`src/rtl/sd_dfc_tx.sv`:
```
// Transmit side of a delayed-flow-control link: srdy/drdy producer in, registered c_vld/c_data out.
// A 2-entry skid buffer decouples p_drdy from c_fc_n; launches stop 1+regcin cycles after c_fc_n falls.
module sd_dfc_tx #(
   parameter int width  = 8,
   parameter int regcin = 1,
   parameter int cnt_w  = 16
) (
   input  logic             clk,
   input  logic             rst,
   input  logic             p_srdy,
   output logic             p_drdy,
   input  logic [width-1:0] p_data,
   output logic             c_vld,
   output logic [width-1:0] c_data,
   input  logic             c_fc_n,
   input  logic             force_stop,
   input  logic             stall_clr,
   output logic [cnt_w-1:0] stall_cnt,
   output logic             busy
);

   // Producer handshake: an item transfers on a clock edge where p_srdy and p_drdy are both 1.
   // p_drdy depends only on the occupancy flops, so the receiver's c_fc_n never reaches it.

   logic [width-1:0] mem [2];
   logic             hd;
   logic             tl;
   logic [1:0]       cnt;
   logic             fc_q;
   logic             fc_src;
   logic             fc_ok;
   logic             push;
   logic             launch;

   assign p_drdy = (cnt != 2'd2);
   assign busy   = (cnt != 2'd0);
   assign push   = p_srdy & p_drdy;
   assign fc_src = (regcin != 0) ? fc_q : c_fc_n;
   assign fc_ok  = fc_src & ~force_stop;
   // No bypass: only buffered items launch, so every item sits in the buffer at least one cycle.
   assign launch = fc_ok & busy;

   always_ff @(posedge clk) begin
      if (rst) begin
         fc_q <= 1'b0;
      end else begin
         fc_q <= c_fc_n;
      end
   end

   always_ff @(posedge clk) begin
      if (rst) begin
         hd  <= 1'b0;
         tl  <= 1'b0;
         cnt <= 2'd0;
      end else begin
         if (push) begin
            tl <= ~tl;
         end
         if (launch) begin
            hd <= ~hd;
         end
         cnt <= cnt + {1'b0, push} - {1'b0, launch};
      end
   end

   // Storage is not reset; occupancy alone decides what is valid.
   always_ff @(posedge clk) begin
      if (push) begin
         mem[tl] <= p_data;
      end
   end

   always_ff @(posedge clk) begin
      if (rst) begin
         c_vld <= 1'b0;
      end else begin
         c_vld <= launch;
      end
   end

   always_ff @(posedge clk) begin
      if (launch) begin
         c_data <= mem[hd];
      end
   end

   always_ff @(posedge clk) begin
      if (rst) begin
         stall_cnt <= '0;
      end else if (stall_clr) begin
         stall_cnt <= '0;
      end else if (busy & ~fc_ok & ~(&stall_cnt)) begin
         stall_cnt <= stall_cnt + cnt_w'(1);
      end
   end

endmodule

```
`config.mk`:
```
export PLATFORM = asap7
export DESIGN_NAME = sd_dfc_tx
export DESIGN_NICKNAME = d
export VERILOG_FILES = /design/src/rtl/sd_dfc_tx.sv
export SDC_FILE = /design/constraint.sdc
export NUM_CORES = 1
export LEC_CHECK = 0
export BUFFER_PORTS_ARGS = -buffer_cell BUFx2_ASAP7_75t_R
export CORE_MARGIN = 1
export CORE_UTILIZATION = 45
export CORNER = TC
export DETAILED_ROUTE_END_ITERATION = 8
export GPL_TIMING_DRIVEN = 0
export HOLD_SLACK_MARGIN = 6.0
export PLACE_DENSITY = 0.7
export REMOVE_ABC_BUFFERS = 1
export SYNTH_ARGS = -nofsm -noshare
export SYNTH_HDL_FRONTEND = slang
export SYNTH_SLANG_ARGS = --single-unit
```
`constraint.sdc`:
```
# times in ps, capacitances in fF
create_clock -name clk -period 253 [get_ports clk]
set_input_delay 12.65 -clock clk [delete_from_list [all_inputs] [get_ports clk]]
set_output_delay 12.65 -clock clk [all_outputs]
set_load 0.5 [all_outputs]
```
Yosys cells after proc, flatten, opt, wreduce, memory -nomap -nowiden
Memories as Yosys holds them, arrays and structs flattened. A register that Yosys moved wholly into a read port is not among the register bits.
Index checks and enable logic that the tools add are counted.

storage, ports and cells
  logic and storage cells = 26
  memories kept = 1
  bits in writable memories = 16
  output and inout port bits = 27
  register bits after elaboration = 22

memories
  name  words  bits a word  read ports  clocked after memory_dff  wr ports  line  source
  mem   2      8            1           1                         1         25    logic [width-1:0] mem [2];

operators by class
  mux-type cells = 2
  bitwise logic cells = 10
  equal/unequal tests = 1
  add/subtract/negate cells = 3
  reductions and logical operators = 3

operators with widths
  kind                                                             count
  16-bit by 1-bit adder with 16-bit output, second input constant  1
  16-bit AND reduction                                             1
  1-bit bitwise AND                                                5
  1-bit inverter                                                   5
  2-bit by 1-bit adder with 2-bit output                           1
  1-bit two-way mux                                                2
  2-bit inequality test, second input constant                     1
  2-bit nonzero test                                               1
  2-bit OR reduction                                               1
  2-bit by 1-bit subtractor with 2-bit output                      1

Logic depth before layout (Yosys ltp)
Gate-level depths: netlist of the first run.

  depth in word-level cells = 5
  mapped depth = 7

Least setup slack after synthesis of the first run
Ideal clock, no wire load.

  path type = register to register
  start point = register stall_cnt[0]
  end point = register stall_cnt[6]
  data required time = 246.2 ps
  stages on the path, launching flop included = 6
  library setup time = 6.8 ps
  arrival = 243.3 ps
  setup slack = 3.0 ps
  cells stage by stage = DFFHQNx1 > BUFx6f > OR5x1 > OR3x2 > OR4x1 > OA211x2

on the way
  cells in the longest elaborated chain, start to end = 3
  elaborated cells between the ends (all ways) = 4
  classes of those cells = add/sub: 1; bitwise: 2; reduce/logical: 1

ends and longest elaborated chain
  item                                                                                              line  source
  start, declared                                                                                   18    output logic [cnt_w-1:0] stall_cnt,
  start signal, assigned                                                                            94    stall_cnt <= stall_cnt + cnt_w'(1);
  parallel branches: the longest is 3 deep, another holds 16-bit by 1-bit adder with 16-bit output  -

Several ways; the timed one is not identified.
A chain may end at the register's enable or synchronous reset.

Final worst setup path of the first run
  start point = register cnt[0]
  end point = register stall_cnt[12]

on the way
  cells in the longest elaborated chain, start to end = 3

ends and longest elaborated chain
  item                            line  source
  start, declared                 28    logic [1:0] cnt;
  start signal, assigned          63    cnt <= cnt + {1'b0, push} - {1'b0, launch};
  2-bit nonzero test              36    assign busy = (cnt != 2'd0);
  1-bit bitwise AND (2 in a row)  93    end else if (busy & ~fc_ok & ~(&stall_cnt)) begin

Every way passes these cells.

==> results.md, run 1 <==
- Final #Nets: 356
- Status: complete, but fails checks
- Port buffer count: 40
- Pwr Density: 12500 nW/um2
- CTS tree: built
- Setup_tns: -0.653 ps
- Final setup violation count: 1
- Final Max Tran Viols: 0
- Lkg Pwr: 0.0370 uW
- Root Buffer: BUFx2
- Most common cell after layout, fill and taps aside: BUFx2
- Worst slew margin: 54.9%
- Via count: 2448
- Clk sinks: 46
- Synthesized area per cell: 0.132 um2
- Critical Path RT: 315 ps
- Final instance area: 41.9 um2
- MaxCap Viol Count: 0
- HPWL after DPL: 389 um
- Simple-gate area share of the yosys netlist: 26.2%
- Hold_sp: rst
- WS Path Type: flop to flop
- Synth-to-Final Area Change: 29.9%
- Synthesized flop and latch total: 46
- Row cnt: 31
- Main combinational cell family by area after synthesis: simple AND/OR/NAND/NOR gates
- Post-Synthesis Cell Area: 32.2 um2
- Post-synthesis adder-cell area fraction: 0%
- Maximum level of the CTS H-tree: 2
- Clock latency at the later pin of the worst-skew pair: 60 ps
- Initial Utilization: 45.7%
- Clk pin slew, worst setup/hold paths: 47 ps
- Die width: 10.5 um
- Crit-path slowest cell: DFFHQNx2
- DRC errors left: 0
- Reg2Reg Launch Point: cnt[0]$_SDFF_PP0_
- First-pass GRT wire length: 987 um
- Register area: 13.5 um2
- Worst Max-Slew Pin Slew: 144 ps
- Final Skew: 7.99 ps
- Synthesized instance count: 245
- Hold Fails Final Rpt: 0
- Crit Path Max Fanout: 6
- Drt wl/cell: 1.44 um
- Detail-routed via count per cell: 6.04
- Final-layout fill cell count: 368
- Pre-CTS setup slack: -11.8 ps
- Reg2reg end: stall_cnt[12]$_SDFFE_PP0P_
- Tot GR Track Use: 6.76%
- IO Count: 41
- Chip height: 10.5 um
- Pre-antenna DRT Iters: 4
- Worst hold path class: primary input to flop
- CP Launch Point: cnt[0]$_SDFF_PP0_
- Fin crit share: 100%
- GP Congestion: 0.543
- Hold WS: 13.6 ps
- Cts bufs inserted: 5
- Post-synthesis cell type count: 33
- Antenna Nets Post-Route: 0
- Dpl cell area: 35.9 um2
- Compound-cell area share of the yosys netlist: 22.9%
- Ys Warns: 1
- CP Capture Type: flop
- Largest net degree at the start of global routing: 18
- Crit-path cells: AND2x4 -> OR3x2 -> BUFx3 -> OR3x1 -> OA211x2
- DIE AREA: 109 um2
- Multi-input gate area: 16.2 um2
- Register area share after synthesis: 41.6%
- Hold path depth: 5
- Worst path top cell family by delay: simple AND/OR/NAND/NOR gates
- Max VDD drop: 3.89 mV
- Hold Path Sink: c_vld$_SDFF_PP0_
- Clock period minus worst slack: 254 ps
- Slowest stage delay, CP: 85 ps
- Worst R2R Setup Slack: -0.7 ps
- Iteration-0 DRC Markers: 38
- Unrepaired setup endpoints after global routing: true
- Post-route setup slack: -0.653 ps
- Primary FF master, synth: DFFHQNx1
- Congestion Overflow GR: 0
- Asr flop ratio synth: 0%
- Worst EP arrival: 316 ps
- Total Routed Length: 585 um
- Crit path buffers/inverters: 1
- N_diodes: 0
- Clock buffer depth: 2
- Fraction of layout cells with a size suffix above 1: 47.8%
- Reg2reg path depth: 5
- Vias in the first global route: 2376
- Xor/xnor share of the synthesized area: 0.498%
- Commonest cells after routing, fill and taps aside: BUFx2, DFFHQNx1, INVx1
- Core area: 70.5 um2
- Fmax: 3940 MHz
- Crit start category: flop
- Failing checks: setup timing
==> cells by family (layout without fill, tap and decap cells) <==
| kind of cell | count (synthesis) | count (layout) |
|---|---|---|
| AND/OR/NAND/NOR | 84 | 84 |
| AO/OA/AOI/OAI | 62 | 62 |
| buffers and inverters | 52 | 150 |
| flip-flops | 46 | 46 |
| XOR/XNOR | 1 | 1 |
==> tightest hold or removal path, cell delays in order <==
cell    delay (ps)
BUFx2           13
BUFx2           18
BUFx2           20
NOR2x1          10
BUFx2           18
==> cell usage after synthesis, drive strengths merged (8+ instances only) <==
| cell | instances | area, um2 |
|---|---|---|
| BUF | 12 | 1.08 |
| OR4 | 8 | 0.831 |
| NAND2 | 19 | 1.66 |
| NOR2 | 14 | 1.28 |
| INV | 40 | 1.75 |
| DFFHQN | 46 | 13.4 |
| AO21 | 21 | 1.84 |
| AND3 | 11 | 0.962 |
| OA211 | 11 | 1.28 |
| OA21 | 16 | 1.63 |
==> state kept, by name, summed over array words and instances, names as in the netlist <==
signal / count
mem: 16
fc_q: 1
hd: 1
cnt: 2
c_vld: 1
tl: 1
stall_cnt: 16
c_data: 8
==> cell type report <==
class | instances | share of cell area (%)
well taps | 62 | 4.32
flip-flops and latches | 46 | 32.1
repair buffers | 102 | 18.3
inverters | 40 | 4.18
clock inverters | 3 | 1.36
multi-input cells | 147 | 38.8
clock buffers | 5 | 0.871
==> where the power goes <==
group	internal, uW	switching [uW]
sequential	268	20.5
combinational	71.7	51.0
clock	29.9	82.6
total	370	154
==> metrics by stage <==
step	total power, uW	util (%)	std cells
CTS	525	58.4	400
global placement	401	50.9	335
finish	524	59.4	405
global route	541	59.4	405
floorplan	373	-	233
detailed placement	402	50.9	335
==> what timing repair did <==
action	CTS	global route
resized for setup	2	4
hold endpoints to repair	33	0
setup buffers	11	5
pin swaps	2	6
endpoints found under the setup margin	5	6
hold buffers	46	0
==> metal layers <==
layer | routed length (um) | global-route usage (%)
M4 | 50 | 2.42
M2 | 221 | 13.8
M3 | 298 | 14.8
M6 | 0 | 0
M5 | 14 | 1.61
M7 | 0 | 0
==> worst max path at each step <==
| stage | to | slack (ps) | cells after the start |
|---|---|---|---|
| 3_3_place_gp | stall_cnt[6]$_SDFFE_PP0P_ | -12 | 4 |
| 6_report | stall_cnt[12]$_SDFFE_PP0P_ | -0.7 | 5 |
| 3_5_place_dp | stall_cnt[1]$_SDFFE_PP0P_ | -12 | 4 |
| 2_1_floorplan | stall_cnt[6]$_SDFFE_PP0P_ | -2 | 4 |
| 5_1_grt | stall_cnt[12]$_SDFFE_PP0P_ | -8 | 5 |
| 4_1_cts | stall_cnt[12]$_SDFFE_PP0P_ | -3 | 5 |
Power figures use the tool's default switching activity.
==> run 2: changes to the inputs <==
- TNS_END_PERCENT: unset -> 50
==> run 2 against run 1 <==
Compared with the run above:
- the run still ends with setup timing unresolved
- worst hold slack barely moved
- design area fell by 0.42%
- maximum frequency rose by 0.24%
- final cell count fell by 0.49%
- global-route usage did not move
- clock power barely moved
- die area did not move
- critical path depth did not move
- clock skew fell by 0.43 ps
- sequential share of layout area rose by 0.13 points
==> results.md, run 2 (synthesis results as in run 1) <==
- Status: complete, but fails checks (unchanged)
- Failing checks: setup timing (unchanged)
- Commonest cells after routing, fill and taps aside: BUFx2, DFFHQNx1, INVx1 (unchanged)
- MaxCap Viol Count: 0 (unchanged)
- Final-layout fill cell count: 372 (was 368)
- Largest net degree at the start of global routing: 18 (unchanged)
- Via count: 2454 (was 2448)
- Slowest stage delay, CP: 85 ps (about the same)
- Pwr Density: 12600 nW/um2 (was 12500 nW/um2)
- Largest regs: mem: 16 flops, stall_cnt: 16 flops, c_data: 8 flops (unchanged)
- Iteration-0 DRC Markers: 40 (was 38)
- Crit start category: flop (unchanged)
- Final Max Tran Viols: 0 (unchanged)
- Register area: 13.5 um2 (unchanged)
- Port buffer count: 40 (unchanged)
- Clk network pwr share: 21.5% (about the same)
- First-pass GRT wire length: 987 um (unchanged)
- Final instance area: 41.7 um2 (was 41.9 um2)
- CP Capture Type: flop (unchanged)
- Logic gate share of total power: 23.4% (about the same)
- Multi-input gate area: 16.2 um2 (unchanged)
- Tot GR Track Use: 6.76% (unchanged)
- Sw frac: 29.5% (was 29.4%)
- Worst Max-Slew Pin Slew: 144 ps (about the same)
- Synth-to-Final Area Change: 29.4% (was 29.9%)
- Clock latency at the later pin of the worst-skew pair: 60 ps (about the same)
- Overall power: 525 uW (was 524 uW)
- P_sw: 155 uW (was 154 uW)
- Clk sinks: 46 (unchanged)
- Antenna Nets Post-Route: 0 (unchanged)
- Vias in the first global route: 2376 (unchanged)
- Register share of total power: 55.1% (about the same)
- Total Routed Length: 583 um (was 585 um)
- Int Power: 370 uW (about the same)
- Max VDD drop: 3.89 mV (about the same)
- Root Buffer: BUFx2 (unchanged)
- Fraction of layout cells with a size suffix above 1: 47.5% (was 47.8%)
- Chip height: 10.5 um (unchanged)
- WS Path Type: flop to flop (unchanged)
- Congestion Overflow GR: 0 (unchanged)
- Lkg Pwr: 0.0366 uW (was 0.0370 uW)
- IO Count: 41 (unchanged)
- Maximum level of the CTS H-tree: 2 (unchanged)
- Fmax: 3950 MHz (was 3940 MHz)
- Final #Nets: 354 (was 356)
- DRC errors left: 0 (unchanged)
- N_diodes: 0 (unchanged)
- Fin crit share: 100% (about the same)
- Crit-path slowest cell: DFFHQNx2 (unchanged)
- Crit-path cells: AND2x4 -> OR3x2 -> BUFx3 -> OR3x1 -> OA211x2 (unchanged)
- HPWL after DPL: 389 um (unchanged)
- Die width: 10.5 um (unchanged)
- Hold Fails Final Rpt: 0 (unchanged)
- Detail-routed via count per cell: 6.09 (was 6.04)
- Clk pin slew, worst setup/hold paths: 48 ps (was 47 ps)
- Core area: 70.5 um2 (unchanged)
- CTS tree: built (unchanged)
- Worst slew margin: 55.1% (was 54.9%)
- Dpl cell area: 35.9 um2 (unchanged)
- Unrepaired setup endpoints after global routing: true (unchanged)
- Final Skew: 7.56 ps (was 7.99 ps)
- Worst path top cell family by delay: simple AND/OR/NAND/NOR gates (unchanged)
- Crit path buffers/inverters: 1 (unchanged)
- Clock period minus worst slack: 253 ps (was 254 ps)
- Critical Path RT: 315 ps (about the same)
- Most common cell after layout, fill and taps aside: BUFx2 (unchanged)
- GP Congestion: 0.543 (unchanged)
- Worst hold path class: primary input to flop (unchanged)
- Clock buffer depth: 2 (unchanged)
- Row cnt: 31 (unchanged)
- Cts bufs inserted: 5 (unchanged)
- Worst EP arrival: 316 ps (about the same)
- Final setup violation count: 1 (unchanged)
- Crit Path Max Fanout: 6 (unchanged)
- DIE AREA: 109 um2 (unchanged)
- Setup_tns: -0.0487 ps (was -0.653 ps)
- Pre-antenna DRT Iters: 3 (was 4)
- Initial Utilization: 45.7% (unchanged)
- Post-route setup slack: -0.0487 ps (was -0.653 ps)
- Drt wl/cell: 1.45 um (was 1.44 um)
-- run 2: changes by cell type in the layout (fill, tap and decap cells not counted) --
cell   delta
BUFx3     -2
-- run 2: path summary, 6_finish.rpt --
path,startpoint,to,slack (ps),depth (start not counted)
setup / recovery,cnt[0]$_SDFF_PP0_,stall_cnt[12]$_SDFFE_PP0P_,-0.05,5
hold / removal,rst,c_vld$_SDFF_PP0_,14,5
setup reg to reg,cnt[0]$_SDFF_PP0_,stall_cnt[12]$_SDFFE_PP0P_,-0.05,5
hold reg to reg,stall_cnt[15]$_SDFFE_PP0P_,stall_cnt[15]$_SDFFE_PP0P_,55,1
-- run 2: layout make-up --
cell class                 count  share of cell area, %
tap                           62                   4.34
clock inverter                 3                   1.36
inverter                      40                   4.20
multi-input combinational    147                   39.0
clock buffer                   5                  0.874
timing repair buffer         100                   18.0
sequential                    46                   32.3
-- run 2: repair_timing --
action	in CTS	in global routing
pin swaps	2	6
hold buffers	46	0
endpoints found under the hold margin	33	0
endpoints found under the setup margin	5	6
resized for setup	2	4
setup buffers	11	3
-- run 2: routing by layer --
metal  GRT usage [%]  wire (um)  vias to the layer above
M1                 -          -                     1017
M3              14.8        298                      139
M2              13.8        216                     1277
M7                 0          0                        -
M6                 0          0                        0
M4              2.42         55                       21
M5              1.61         13                        0
-- run 2: worst min-delay path, cell delays in order --
cell,delay (ps)
BUFx2,13
BUFx2,18
BUFx2,20
NOR2x1,11
BUFx2,18
-- run 2: power by group through the flow --
| stage | combinational [uW] | clock [uW] | sequential, uW |
|---|---|---|---|
| after floorplan | 75.5 | 0 | 297 |
| after global placement | 102 | 0 | 299 |
| after detailed placement | 103 | 0 | 299 |
| after CTS | 122 | 114 | 289 |
| after global routing | 131 | 119 | 291 |
| final | 123 | 113 | 289 |
-- run 2: metrics by stage --
stage | worst slack [ps] | utilization, % | instances | hold slack, ps
5_1_grt | -6.65 | 59.1 | 403 | 12.4
6_report | -0.0487 | 59.1 | 403 | 13.6
2_1_floorplan | -1.87 | - | 233 | 10.1
3_5_place_dp | -11.8 | 50.9 | 335 | 35.2
3_3_place_gp | -11.7 | 50.9 | 335 | 35.7
4_1_cts | -3.13 | 58.4 | 400 | 11.7
